**config.mk**
```make
export PLATFORM = asap7
export DESIGN_NAME = fb_scanout
export DESIGN_NICKNAME = d
export VERILOG_FILES = /design/src/rtl/fb_pkg.sv /design/src/rtl/fb_delay_line.sv /design/src/rtl/fb_scanout.sv
export SDC_FILE = /design/constraint.sdc
export NUM_CORES = 1
export LEC_CHECK = 0
export BUFFER_PORTS_ARGS = -buffer_cell BUFx4_ASAP7_75t_R
export CORE_UTILIZATION = 55
export CORNER = BC
export DETAILED_ROUTE_END_ITERATION = 10
export GPL_ROUTABILITY_DRIVEN = 1
export PLACE_DENSITY = 0.86
export SYNTH_ARGS = -nofsm -noshare
export SYNTH_HDL_FRONTEND = slang
export SYNTH_SLANG_ARGS = --single-unit
export TNS_END_PERCENT = 5
```
**constraint.sdc**
```tcl
# times in ps, capacitances in fF
create_clock -name clk -period 331 [get_ports clk]
set_input_delay 33.1 -clock clk [delete_from_list [all_inputs] [get_ports clk]]
set_output_delay 33.1 -clock clk [all_outputs]
set_load 5 [all_outputs]
```
**src/rtl/fb_pkg.sv**
```systemverilog
// Shared framebuffer geometry, pixel format and address packing for the scanout and the renderer.
package fb_pkg;

    localparam int unsigned FB_ADDR_W = 12;
    localparam int unsigned FB_DATA_W = 8;
    localparam int unsigned FB_COLS   = 64;
    localparam int unsigned FB_ROWS   = 64;
    localparam int unsigned WIN_W     = 256;
    localparam int unsigned WIN_H     = 256;

    typedef struct packed {
        logic [2:0] r;
        logic [2:0] g;
        logic [1:0] b;
    } pixel_t;

    // Side-band flags that travel alongside each beam position through the read latency.
    typedef struct packed {
        logic disp;
        logic in_win;
        logic issued;
        logic origin;
    } flags_t;

    localparam int unsigned FLAGS_W = $bits(flags_t);

    function automatic logic [FB_ADDR_W-1:0] fb_addr(input logic [5:0] row,
                                                     input logic [5:0] col);
        return {row, col};
    endfunction

endpackage

```
**src/rtl/fb_delay_line.sv**
```systemverilog
// Fixed-depth shift register used to align side-band flags with the RAM read latency.
module fb_delay_line #(
    parameter int unsigned WIDTH = 4,
    parameter int unsigned DEPTH = 2
) (
    input  logic             clk,
    input  logic             reset_n,
    input  logic [WIDTH-1:0] din,
    output logic [WIDTH-1:0] dout
);

    logic [WIDTH-1:0] sr_q [DEPTH];

    always_ff @(posedge clk or negedge reset_n) begin
        if (!reset_n) begin
            for (int i = 0; i < DEPTH; i++) begin
                sr_q[i] <= '0;
            end
        end else begin
            sr_q[0] <= din;
            for (int i = 1; i < DEPTH; i++) begin
                sr_q[i] <= sr_q[i-1];
            end
        end
    end

    assign dout = sr_q[DEPTH-1];

endmodule

```
**src/rtl/fb_scanout.sv**
```systemverilog
// Framebuffer read side: one RAM read per 4-pixel column group, 4x4 magnified scanout with border.
module fb_scanout
    import fb_pkg::*;
#(
    parameter int unsigned RD_LAT      = 1,
    parameter int unsigned SCALE_SHIFT = 2,
    parameter logic [7:0]  BORDER      = 8'h00
) (
    input  logic                 clk,
    input  logic                 reset_n,
    input  logic                 display_on,
    input  logic [8:0]           hpos,
    input  logic [8:0]           vpos,
    output logic                 rd_en,
    output logic [FB_ADDR_W-1:0] rd_addr,
    input  logic [FB_DATA_W-1:0] rd_data,
    output logic                 pix_valid,
    output logic [FB_DATA_W-1:0] pix_data,
    output logic [2:0]           pix_r,
    output logic [2:0]           pix_g,
    output logic [1:0]           pix_b,
    output logic                 frame_start
);

    logic           in_win;
    logic           grp_start;
    flags_t         flags_in;
    flags_t         flags_out;
    logic [FB_DATA_W-1:0] hold_q;
    pixel_t         px;

    assign in_win    = display_on & ~hpos[8] & ~vpos[8];
    assign grp_start = in_win & (hpos[SCALE_SHIFT-1:0] == '0);

    assign flags_in = '{
        disp:   display_on,
        in_win: in_win,
        issued: grp_start,
        origin: display_on & (hpos == '0) & (vpos == '0)
    };

    // Depth RD_LAT+1 lands the flags in the same cycle as the read data they belong to.
    fb_delay_line #(
        .WIDTH(FLAGS_W),
        .DEPTH(RD_LAT + 1)
    ) u_delay (
        .clk    (clk),
        .reset_n(reset_n),
        .din    (flags_in),
        .dout   (flags_out)
    );

    always_ff @(posedge clk or negedge reset_n) begin
        if (!reset_n) begin
            rd_en       <= 1'b0;
            rd_addr     <= '0;
            hold_q      <= '0;
            pix_valid   <= 1'b0;
            pix_data    <= '0;
            frame_start <= 1'b0;
        end else begin
            rd_en <= grp_start;
            if (grp_start) begin
                rd_addr <= fb_addr(vpos[7:2], hpos[7:2]);
            end
            if (flags_out.issued) begin
                hold_q <= rd_data;
            end
            pix_valid   <= flags_out.disp;
            frame_start <= flags_out.origin;
            // First pixel of a group bypasses the hold register; the other three reuse it.
            if (!flags_out.disp) begin
                pix_data <= '0;
            end else if (!flags_out.in_win) begin
                pix_data <= BORDER;
            end else if (flags_out.issued) begin
                pix_data <= rd_data;
            end else begin
                pix_data <= hold_q;
            end
        end
    end

    assign px    = pixel_t'(pix_data);
    assign pix_r = px.r;
    assign pix_g = px.g;
    assign pix_b = px.b;

endmodule

```
Word level (Yosys, flattened, before mapping):

Index checks and enable logic that the tools add are counted.

* reduce and logical (&&, ||, !) cells: 3
* bitwise operators: 7
* multiplexer cells: 3

Operators with widths (number)
* 8-bit two-way mux: 3
* 9-bit logical NOT: 2
* 1-bit AND: 5
* 2-bit logical NOT: 1
* 1-bit inverter: 2

* output and inout bits: 31
* bits of input ports: 29
* bits in registers: 39
* word-level logic and storage cells: 21

Depth between registers and ports, before layout:

Gate-level depths: netlist of the first run.

* depth after elaboration: 4
* depth in mapped cells: 4
* depth with buffers taken out: 3

Modules after synthesis:

Synthesis of the first run repeated with hierarchy kept, for this count alone.

* cells, all modules: 162
* area, all modules: 24.247 µm²

By module, submodules not included
* fb_scanout: area an instance 20.295 µm², times used 1, sequential area each 11.751 µm², cells each 141
* fb_delay_line: area an instance 3.951 µm², times used 1, sequential area each 3.033 µm², cells each 21

Least setup slack after synthesis of the first run:

OpenSTA, ideal clock, no wires.

* kind: flip-flop to flip-flop
* from: reg u_delay.sr_q (netlist bit u_delay.dout[1])
* to: reg pix_data[7]
* library setup time: 14.7 ps
* data arrival time: 108.7 ps
* stages on the path, launching flop included: 5
* path slack: 207.6 ps
* clock period less this slack: 123.4 ps
* required time: 316.3 ps
* buffers on the path: 1
* path through: DFFASRHQNx1 BUFx2 NAND2x1 OA21x2 AND2x2

* longest elaborated chain between the ends: 3

Ends and longest elaborated chain
* from (decl): line fb_delay_line.sv:12 `logic [WIDTH-1:0] sr_q [DEPTH];`
* from (signal, indexed assignment): line fb_delay_line.sv:22 `sr_q[i] <= sr_q[i-1];`
* 8-bit two-way mux
* 8-bit two-way mux: line fb_scanout.sv:74 `end else if (!flags_out.in_win) begin`
* 8-bit two-way mux: line fb_scanout.sv:72 `if (!flags_out.disp) begin`
* to (signal assigned): line fb_scanout.sv:77 `pix_data <= rd_data;`
* to (signal assigned): line fb_scanout.sv:79 `pix_data <= hold_q;`
* to (decl): line fb_scanout.sv:18 `output logic [FB_DATA_W-1:0] pix_data,`

No other way between the ends.
A chain may end at the register's enable or synchronous reset.

Worst setup path in the final report of the first run:

* from: reg u_delay.sr_q (netlist bit u_delay.dout[1])
* to: reg pix_data[6]

Same word-level chain as after synthesis.

==> results.md, run 1 <==
- Run status: finished clean
- Pin slew with the least headroom to its limit: around 79 ps
- Drt wl/cell: 1.36 microns
- Cell depth of the worst setup path: 3
- CP Data Arrival Time: roughly 190 ps
- Synth-to-layout area growth: 39.1%
- Post-route ant nets: 0
- Final hold violation count: 0
- First-pass GRT wire length: between 600 and 700 microns
- Placed wire-length estimate: 328 microns
- Effective utilization at floorplan: 0.578
- Worst-path cell chain: INVx1 -> AND2x2 -> OA21x2
- Static Leak: approximately 15 nW
- Global router's overall resource usage: 0.0737
- Aggregate global routing overflow: 0
- Post-route DRC: 0
- Worst hold margin: around 4.2 ps
- Unique masters post-synth: 19
- Number of buffers created by CTS: 5
- Number of sinks driven by the clock tree: 38
- Ratio of cells with drive above 1 in the final layout: 0.399
- Peak supply drop: around 4.4 mV
- TritonCTS clock tree: built
- Number of diodes: 0
- Min-delay worst type: in -> reg
- Worst stage delay on the critical path: around 73 ps
- Synthesis warning total: 1
- Fillcell total: between 200 and 250
- Routed M3 length: about 190 microns
- Proportion of synthesized chip area in sequential cells: 0.630
- CP Capture Type: flip-flop
- Clock Skew: 3.17 ps
- Critical path's slowest cell: DFFASRHQNx1_ASAP7_75t_R
- Final design instance area without fill: roughly 32 sq um
- Setup CP Type: reg -> reg
- Dominant register cell in the synthesized netlist: DFFASRHQNx1_ASAP7_75t_R
- Rel. slew slack: 0.753
- Flops & latches, synth: 38
- Worst-path maximum fanout: 11
- Net count, final: around 270
- Max-cap violations: 0
- Leading post-synthesis cells by instance count: DFFASRHQNx1_ASAP7_75t_R (38), INVx1_ASAP7_75t_R (32), AND4x1_ASAP7_75t_R (12), BUFx2_ASAP7_75t_R (12), AND2x2_ASAP7_75t_R (9)
- Fraction of synthesized cell area taken by the top area cell type: 0.630
- Fmax: between 6000 and 7000 MHz
- H-Tree Depth: 2
- Instance area at placement: roughly 31 sq um
- # port buffers: around 60
- Worst-skew pair later-pin latency: between 30 and 40 ps
- Ratio of final minimum period to clock period: 0.483
- Standard cell core area: approximately 40 sq um
- RD Place Congestion: slightly above 0.5
- Fraction of synthesis flops using an asynchronous set or reset pin: 1.00
- Post-Synthesis Mean Instance Area: between 0.15 and 0.2 sq um
- Post-cts resize count: 0
- CTS clk-pin slew, worst paths: about 24 ps
- Accumulated negative setup slack: 0 ps
- Fin. max-slew vios: 0
- Number of vias per cell after detailed routing: ~5.1
- Number of global-route vias before repair: approximately 1500
- Hold Path Stages: 1
- Cell with the most instances after synthesis: DFFASRHQNx1_ASAP7_75t_R
- # IOs: 60
- M4 WL: about 56 microns
- Routed via count: 1455
- Post-CTS setup buffers: 0
- M2 wire length: 122 microns
- Worst Reg-to-Reg Cells: 3
- Data required, critical path: 357 ps
- Critical Path Start Type: flip-flop
- Clock buffer depth: 2
- Post-synthesis instance total: roughly 150
- Length of the first detailed-routing pass in iterations: 3
- Die Y-Extent: between 8 and 9 microns
- Iteration-0 DRC Markers: 31
- RSZ-0062 raised after global routing: no
- Cell Area, Synth: around 23 sq um
- Die Footprint: roughly 71 sq um
- Pin count of the biggest net entering global routing: 39
- Root Driver: BUFx2_ASAP7_75t_R
- Shortest period the worst path allows: ~160 ps
- Setup-failing EPs final: 0
- Yosys top cell by area: DFFASRHQNx1_ASAP7_75t_R
- Aggregate routed wire length: 387 microns
- Placement Rows: 23
- Bufs and invs on worst path: 1
- Width of the die: roughly 8.4 microns
- Top area cells in the synthesized netlist: DFFASRHQNx1_ASAP7_75t_R (63%), INVx1_ASAP7_75t_R (6.1%), AND4x1_ASAP7_75t_R (5.4%)
- Kind of cell with the highest combined delay on the critical path: flip-flops
- Pwr dens: ~12000 nW/um^2
cell families after synthesis:
family | count (synthesis) | synth area share
AND/OR/NAND/NOR | 41 | 0.172
AO/OA/AOI/OAI | 20 | 0.0880
other | 1 | 0.00191
buffers and inverters | 46 | 0.108
flip-flops | 38 | 0.630
what timing repair did:
item / in CTS / in global routing
endpoints found under the setup margin: 0 / 0
hold buffers: 0 / 1
hold endpoints to repair: 0 / 1
worst register-to-register path: stages (launching register included):
cell                     delay [ps]
DFFASRHQNx1_ASAP7_75t_R          73
INVx1_ASAP7_75t_R                38
AND2x2_ASAP7_75t_R               22
OA21x2_ASAP7_75t_R               16
placed cells by master, fill, tap and decap left out:
| cell | netlist | final |
|---|---|---|
| AND2x2_ASAP7_75t_R | 9 | 9 |
| AND4x1_ASAP7_75t_R | 12 | 12 |
| AO21x1_ASAP7_75t_R | 4 | 4 |
| AO21x2_ASAP7_75t_R | 6 | 6 |
| AOI21x1_ASAP7_75t_R | 2 | 2 |
| BUFx12_ASAP7_75t_R | 0 | 2 |
| BUFx2_ASAP7_75t_R | 12 | 6 |
| BUFx4_ASAP7_75t_R | 0 | 59 |
| DFFASRHQNx1_ASAP7_75t_R | 38 | 38 |
| INVx1_ASAP7_75t_R | 32 | 32 |
| INVx2_ASAP7_75t_R | 1 | 1 |
| INVx3_ASAP7_75t_R | 0 | 1 |
| NAND2x1_ASAP7_75t_R | 5 | 5 |
| NOR2x1_ASAP7_75t_R | 6 | 6 |
| NOR3x1_ASAP7_75t_R | 1 | 1 |
| OA21x2_ASAP7_75t_R | 8 | 8 |
| OR2x2_ASAP7_75t_R | 3 | 3 |
| OR3x1_ASAP7_75t_R | 1 | 1 |
| OR4x1_ASAP7_75t_R | 2 | 2 |
| OR5x1_ASAP7_75t_R | 2 | 2 |
| TIEHIx1_ASAP7_75t_R | 1 | 38 |
per-stage QoR:
step	total power [mW]	cells	setup WS (ps)	utilization
after detailed placement	0.281	275	167	0.779
after CTS	0.397	283	170	0.802
after global routing	0.406	284	168	0.804
final	0.395	284	171	0.804
after global placement	0.279	275	169	0.779
after floorplan	0.236	183	208	-
report_power, final:
group | total [mW] | internal, mW | leakage, nW | switching, mW
clock network | 0.118 | 0.0627 | 0.723 | 0.0553
registers | 0.164 | 0.155 | 4.18 | 0.00947
logic | 0.113 | 0.0541 | 9.78 | 0.0584
total | 0.395 | 0.272 | 14.7 | 0.123
flip-flops by register name (all words and copies together), names as in the netlist:
name / cells
frame_start: 1
hold_q: 8
pix_data: 8
u_delay.dout: 4
pix_valid: 1
rd_addr: 12
u_delay.sr_q: 4
final timing paths:
kind	start	endpoint	slack, ps
max	u_delay.dout[1]$_DFF_PN0_	pix_data[6]$_DFF_PN0_	171
min	display_on	u_delay.sr_q[7]$_DFF_PN0_	4
max reg2reg	u_delay.dout[1]$_DFF_PN0_	pix_data[6]$_DFF_PN0_	171
min reg2reg	u_delay.sr_q[7]$_DFF_PN0_	u_delay.dout[3]$_DFF_PN0_	29
max in group asynchronous	reset_n	hold_q[0]$_DFF_PN0_	298
min in group asynchronous	reset_n	rd_addr[11]$_DFFE_PN0P_	13
metal layers:
| metal | up-vias | part of all wire | track usage |
|---|---|---|---|
| M7 | - | 0 | 0 |
| M6 | 0 | 0 | 0 |
| M5 | 0 | 0.044 | 0.0353 |
| M4 | 24 | 0.14 | 0.0534 |
| M3 | 84 | 0.49 | 0.153 |
| M2 | 757 | 0.32 | 0.124 |
| M1 | 590 | - | - |
cell type report:
type,count,area [sq um],share of cell area
inverters,33,1.46,0.0459
clock buffers,7,0.831,0.0261
flip-flops and latches,38,14.4,0.453
well taps,46,1.34,0.0422
repair buffers,60,6.09,0.192
clock inverters,1,0.0729,0.00229
multi-input cells,61,5.93,0.187
tie cells,38,1.66,0.0523
(Power assumes the default switching activity.)
==> run 2: changes to the inputs <==
ABC_AREA = 1   (was unset)
CORE_UTILIZATION = 47   (was 55)
PLACE_DENSITY = 0.77   (was 0.86)
clock period = 140 ps   (was 331 ps; I/O delays follow)
==> results.md, run 2 <==
- Run status: finished clean
- Drt wl/cell: ~1.2 microns
- # IOs: 60
- Instance area at placement: about 34 sq um
- Switching power summed over all nets: approximately 0.36 mW
- Routed via count: between 1500 and 2000
- Clock buffer depth: 2
- Number of diodes: 0
- Ratio of final minimum period to clock period: 0.950
- Fraction of the mapped netlist area in compound gates: 0.0852
- Critical path's slowest cell: DFFASRHQNx1_ASAP7_75t_R
- First-pass GRT wire length: between 700 and 800 microns
- RSZ-0062 raised after global routing: no
- Critical Path Start Type: flip-flop
- Fraction of synthesis flops using an asynchronous set or reset pin: 1.00
- Number of global-route vias before repair: between 1500 and 2000
- Static Leak: 16.8 nW
- H-Tree Depth: 2
- Pin count of the biggest net entering global routing: 39
- Iteration-0 DRC Markers: 27
- Leading cell types in the layout, fill and taps excluded: BUFx4_ASAP7_75t_R (59), DFFASRHQNx1_ASAP7_75t_R (38), TIEHIx1_ASAP7_75t_R (38), BUFx2_ASAP7_75t_R (29), INVx1_ASAP7_75t_R (28)
- Length of the first detailed-routing pass in iterations: 2
- Worst stage delay on the critical path: 42 ps
- Kind of cell with the highest combined delay on the critical path: flip-flops
- Post-route ant nets: 0
- Max-cap violations: 0
- Share of total power in sequential cells: 0.426
- Largest family of logic cells by synthesized area: simple AND/OR/NAND/NOR gates
- Net count, final: between 300 and 400
- Leading post-synthesis cells by instance count: DFFASRHQNx1_ASAP7_75t_R (38), INVx1_ASAP7_75t_R (28), NOR2x1_ASAP7_75t_R (23)
- Fillcell total: 309
- Peak supply drop: just under 6 mV
- XOR/XNOR share of the synthesized area: 0
- Yosys top cell by area: DFFASRHQNx1_ASAP7_75t_R
- Fraction of the mapped netlist area in adder cells: 0
- Area taken by flip-flops and latches: 14.4 sq um
- Post-cts resize count: 0
- Unique masters post-synth: 18
- Post-synthesis instance total: 164
- Part of the total power dissipated in combinational logic: 0.359
- Fraction of synthesized cell area taken by the top area cell type: 0.554
- # port buffers: between 50 and 60
- Fin. max-slew vios: 0
- Number of vias per cell after detailed routing: approximately 4.9
- Largest registers: rd_addr (12), hold_q (8), pix_data (8)
- Placed wire-length estimate: about 320 microns
- Standard cell core area: about 54 sq um
- Post-route DRC: 0
- Dominant register cell in the synthesized netlist: DFFASRHQNx1_ASAP7_75t_R
- Flops & latches, synth: 38
- Internal power contribution: between 0.6 and 0.7 mW
- Proportion of total power due to net switching: 0.372
- Worst-path maximum fanout: 2
- Data required, critical path: roughly 130 ps
- Accumulated negative setup slack: 0 ps
- Fraction of the mapped netlist area in simple logic gates: 0.247
- Effective utilization at floorplan: 0.482
- Width of the die: approximately 9.4 microns
- Clk pwr share: 0.215
- Die Y-Extent: roughly 9.4 microns
- CP Data Arrival Time: between 100 and 150 ps
- Post-Synthesis Mean Instance Area: 0.159 sq um
- Setup CP Type: reg -> out
- Root Driver: BUFx2_ASAP7_75t_R
- Number of buffers created by CTS: 5
- Fmax: approximately 7500 MHz
- Most frequent standard cell in the layout excluding fill and tap cells: BUFx4_ASAP7_75t_R
- Global router's overall resource usage: 0.0628
- RD Place Congestion: 0.487
- Area of the multi-input gates: about 8.6 sq um
- CTS clk-pin slew, worst paths: ~27 ps
- Clock Skew: around 3 ps
- Final hold violation count: 0
- Final design instance area without fill: 36.6 sq um
- Proportion of synthesized chip area in sequential cells: 0.554
- Synth-to-layout area growth: 40.6%
- Setup-failing EPs final: 0
- Top area cells in the synthesized netlist: DFFASRHQNx1_ASAP7_75t_R (55%), NOR2x1_ASAP7_75t_R (7.7%), NOR3x1_ASAP7_75t_R (7.4%)
- Aggregate global routing overflow: 0
- Rel. slew slack: 0.626
- Die Footprint: 89.1 sq um
- Largest register by flop count: rd_addr
- Min-delay worst type: in -> reg
- CP Capture Type: output port
- Pwr dens: 26400 nW/um^2
- Cell with the most instances after synthesis: DFFASRHQNx1_ASAP7_75t_R
- Placement Rows: 27
- Max reg flops: 12
- Aggregate routed wire length: roughly 420 microns
- Worst-path cell chain: INVx1 -> BUFx4
- Ratio of cells with drive above 1 in the final layout: 0.420
- Cell Area, Synth: 26.0 sq um
- Worst-skew pair later-pin latency: between 30 and 40 ps
- Synthesis warning total: 1
- Pin slew with the least headroom to its limit: around 120 ps
- Number of sinks driven by the clock tree: 38
- TritonCTS clock tree: built
- Shortest period the worst path allows: approximately 130 ps
- Bufs and invs on worst path: 2
==> run 2: logic make-up (layout without fill, tap and decap cells) <==
family,after synthesis,in the layout
other,1,38
buffers and inverters,46,126
and+or+nand+nor,59,59
AOI/OAI and AO/OA,20,20
DFF,38,38
==> run 2: routing by layer <==
| metal | wire (microns) | global-route usage | vias to the layer above | part of all wire |
|---|---|---|---|---|
| M5 | 20 | 0.0246 | 0 | 0.048 |
| M4 | 48 | 0.0407 | 24 | 0.12 |
| M7 | 0 | 0 | - | 0 |
| M2 | 137 | 0.111 | 867 | 0.33 |
| M3 | 208 | 0.131 | 87 | 0.50 |
| M1 | - | - | 670 | - |
| M6 | 0 | 0 | 0 | 0 |
==> run 2: power groups by stage <==
stage / registers, mW / logic, mW / clock network, mW
5_1_grt: 0.413 / 0.363 / 0.222
6_report: 0.411 / 0.346 / 0.207
3_3_place_gp: 0.420 / 0.331 / 0
4_1_cts: 0.411 / 0.349 / 0.212
2_1_floorplan: 0.419 / 0.217 / 0
3_5_place_dp: 0.421 / 0.333 / 0
==> run 2: layout make-up <==
class / count / area share
clock buffer: 5 / 0.00996
clock inverter: 3 / 0.00678
inverter: 32 / 0.0407
multi-input combinational: 79 / 0.236
sequential: 38 / 0.394
tap: 54 / 0.0430
tie: 38 / 0.0454
timing repair buffer: 86 / 0.224
==> run 2: worst min-delay path, cell delays in order <==
cell	delay, ps
BUFx4_ASAP7_75t_R	15
INVx2_ASAP7_75t_R	5
NAND3x2_ASAP7_75t_R	13
NOR2x1_ASAP7_75t_R	9
==> run 2: final timing paths <==
path | from | endpoint | slack, ps | depth (start not counted)
setup / recovery | rd_addr[3]$_DFFE_PN0P_ | rd_addr[3] | 7 | 2
hold / removal | vpos[8] | u_delay.sr_q[5]$_DFF_PN0_ | 3 | 4
setup reg to reg | u_delay.dout[1]$_DFF_PN0_ | pix_data[2]$_DFF_PN0_ | 14 | 4
hold reg to reg | u_delay.sr_q[4]$_DFF_PN0_ | u_delay.dout[0]$_DFF_PN0_ | 29 | 1
max in group asynchronous | reset_n | rd_addr[6]$_DFFE_PN0P_ | 95 | 3
min in group asynchronous | reset_n | hold_q[5]$_DFF_PN0_ | 19 | 3
==> run 2: what timing repair did <==
action | in CTS | in global routing
hold endpoints to repair | 59 | 0
setup buffers | 0 | 0
hold buffers | 24 | 0
==> run 2: through the flow <==
stage / instances / total power [mW] / hold slack, ps / setup slack, ps / util
2_1_floorplan: 201 / 0.636 / -2.90 / 11.1 / -
3_3_place_gp: 303 / 0.752 / 22.5 / 10.7 / 0.634
3_5_place_dp: 303 / 0.755 / 22.6 / 9.53 / 0.634
4_1_cts: 335 / 0.972 / 1.83 / 5.61 / 0.678
5_1_grt: 335 / 0.998 / 1.47 / 1.17 / 0.678
6_report: 335 / 0.964 / 3.14 / 6.95 / 0.678
==> run 3: changes to the inputs <==
CELL_PAD_IN_SITES_DETAIL_PLACEMENT = 0   (was unset)
CELL_PAD_IN_SITES_GLOBAL_PLACEMENT = 1   (was unset)
CORE_UTILIZATION = 37   (was 47)
PLACE_DENSITY = unset   (was 0.77)
PLACE_DENSITY_LB_ADDON = 0.1   (was unset)
==> results.md, run 3 (same netlist as run 2, synthesis figures left out) <==
- Run status: finished clean
- Final hold violation count: 0
- Die Footprint: 108 sq um
- Shortest period the worst path allows: between 100 and 150 ps
- Rel. slew slack: 0.607
- Internal power contribution: 0.680 mW
- Length of the first detailed-routing pass in iterations: 2
- Proportion of total power due to net switching: 0.334
- Aggregate routed wire length: approximately 430 microns
- Number of buffers created by CTS: 5
- Switching power summed over all nets: roughly 0.34 mW
- Global router's overall resource usage: 0.0530
- Post-CTS setup buffers: 0
- Area taken by flip-flops and latches: about 14 sq um
- Worst-skew pair later-pin latency: 38 ps
- Setup slack on the worst flop-to-flop path: between 15 and 20 ps
- Iteration-0 DRC Markers: 30
- Number of global-route vias before repair: between 1500 and 2000
- H-Tree Depth: 2
- Placed wire-length estimate: between 300 and 400 microns
- Aggregate global routing overflow: 0
- # IOs: 60
- CTS clk-pin slew, worst paths: approximately 25 ps
- Area of the multi-input gates: about 8.6 sq um
- Hold Path Stages: 3
- Min-delay worst type: in -> reg
- Data required, critical path: about 130 ps
- Die Y-Extent: around 10 microns
- Largest register by flop count: rd_addr
- Max reg flops: 12
- # port buffers: 59
- RD Place Congestion: between 0.5 and 0.6
- Post-cts resize count: 0
- Critical Path Start Type: flip-flop
- Post-route ant nets: 0
- Worst-path maximum fanout: 2
- Fin util: 0.549
- Width of the die: roughly 10 microns
- Effective utilization at floorplan: 0.386
- Final design instance area without fill: between 30 and 40 sq um
- Standard cell core area: just under 70 sq um
- Routed via count: about 1600
- Worst Reg-to-Reg Cells: 4
- CP Capture Type: output port
- Setup-failing EPs final: 0
- Share of total power in sequential cells: 0.401
- First-pass GRT wire length: between 700 and 800 microns
- Fillcell total: approximately 380
- Pin slew with the least headroom to its limit: 126 ps
- Root Driver: BUFx2_ASAP7_75t_R
- Clock Skew: roughly 3.5 ps
- Most frequent standard cell in the layout excluding fill and tap cells: BUFx4_ASAP7_75t_R
- Instance area at placement: approximately 34 sq um
- Start point of the critical path: rd_addr[3]$_DFFE_PN0P_
- Placement Rows: 30
- Accumulated negative setup slack: 0 ps
- Setup slack of the critical path after layout: ~9.0 ps
- Endpoint of the worst-slack reg-to-reg timing path: pix_data[1]$_DFF_PN0_
- RSZ-0062 raised after global routing: no
- Part of the total power dissipated in combinational logic: 0.338
- Ratio of final minimum period to clock period: 0.936
- Fmax: around 7600 MHz
- Number of vias per cell after detailed routing: a little under 5
- Startpoint of the worst register-to-register path: u_delay.dout[1]$_DFF_PN0_
- TritonCTS clock tree: built
- Number of sinks driven by the clock tree: 38
- Drt wl/cell: 1.27 microns
- DP Worst Slack: around 21 ps
- CTS hold repair buffers: 24
- Peak supply drop: between 6 and 7 mV
- Net count, final: approximately 310
- Pwr dens: ~28000 nW/um^2
- Clk pwr share: 0.260
- Setup CP Type: reg -> out
- Worst hold margin: 3.41 ps
- End point of the most critical hold path: u_delay.sr_q[7]$_DFF_PN0_
- Largest registers: rd_addr (12), hold_q (8), pix_data (8)
- Number of diodes: 0
- Max-cap violations: 0
- Post-route DRC: 0
- CP Data Arrival Time: around 120 ps
- Ratio of cells with drive above 1 in the final layout: 0.420
- Worst Hold Launch: display_on
- Static Leak: about 17 nW
- Leading cell types in the layout, fill and taps excluded: BUFx4_ASAP7_75t_R (59), DFFASRHQNx1_ASAP7_75t_R (38), TIEHIx1_ASAP7_75t_R (38), BUFx2_ASAP7_75t_R (30), INVx1_ASAP7_75t_R (28)
- Synth-to-layout area growth: 42.2%
- Clock buffer depth: 2
- Pin count of the biggest net entering global routing: 39
- Fin. max-slew vios: 0
==> run 3: final cells by class <==
cell class / count / share of cell area
clock buffers: 8 / 0.0229
inverters: 32 / 0.0402
multi-input cells: 79 / 0.233
flip-flops and latches: 38 / 0.389
well taps: 60 / 0.0473
tie cells: 38 / 0.0449
repair buffers: 86 / 0.222
==> run 3: routing by layer <==
metal  vias to the layer above  global-route usage  routed length [microns]
M4                          28              0.0309                       39
M3                          78               0.110                      218
M6                           0                   0                        0
M7                           -                   0                        0
M5                           0              0.0251                       24
M1                         670                   -                        -
M2                         864              0.0940                      153
==> run 3: worst max path at each step <==
stage / endpoint / slack [ps]
final: rd_addr[3] / 9
after global routing: rd_addr[2] / 2
after CTS: rd_addr[6] / 7
after detailed placement: rd_addr[11]$_DFFE_PN0P_ / 21
after global placement: rd_addr[0]$_DFFE_PN0P_ / 21
after floorplan: pix_data[4]$_DFF_PN0_ / 11
==> run 3: power groups by stage <==
stage / combinational (mW) / sequential (mW) / clock [mW]
CTS: 0.350 / 0.410 / 0.273
global route: 0.362 / 0.413 / 0.283
detailed placement: 0.334 / 0.420 / 0
floorplan: 0.217 / 0.419 / 0
global placement: 0.333 / 0.420 / 0
finish: 0.346 / 0.410 / 0.266
==> run 3: critical path, stage by stage (launching register included) <==
cell and delay, ps:
DFFASRHQNx1_ASAP7_75t_R 43, INVx1_ASAP7_75t_R 12, BUFx4_ASAP7_75t_R 23
==> run 3: stage by stage <==
step                total power, mW  instances
floorplan                     0.636        201
global placement              0.753        309
detailed placement            0.755        309
finish                         1.02        341
CTS                            1.03        341
global route                   1.06        341
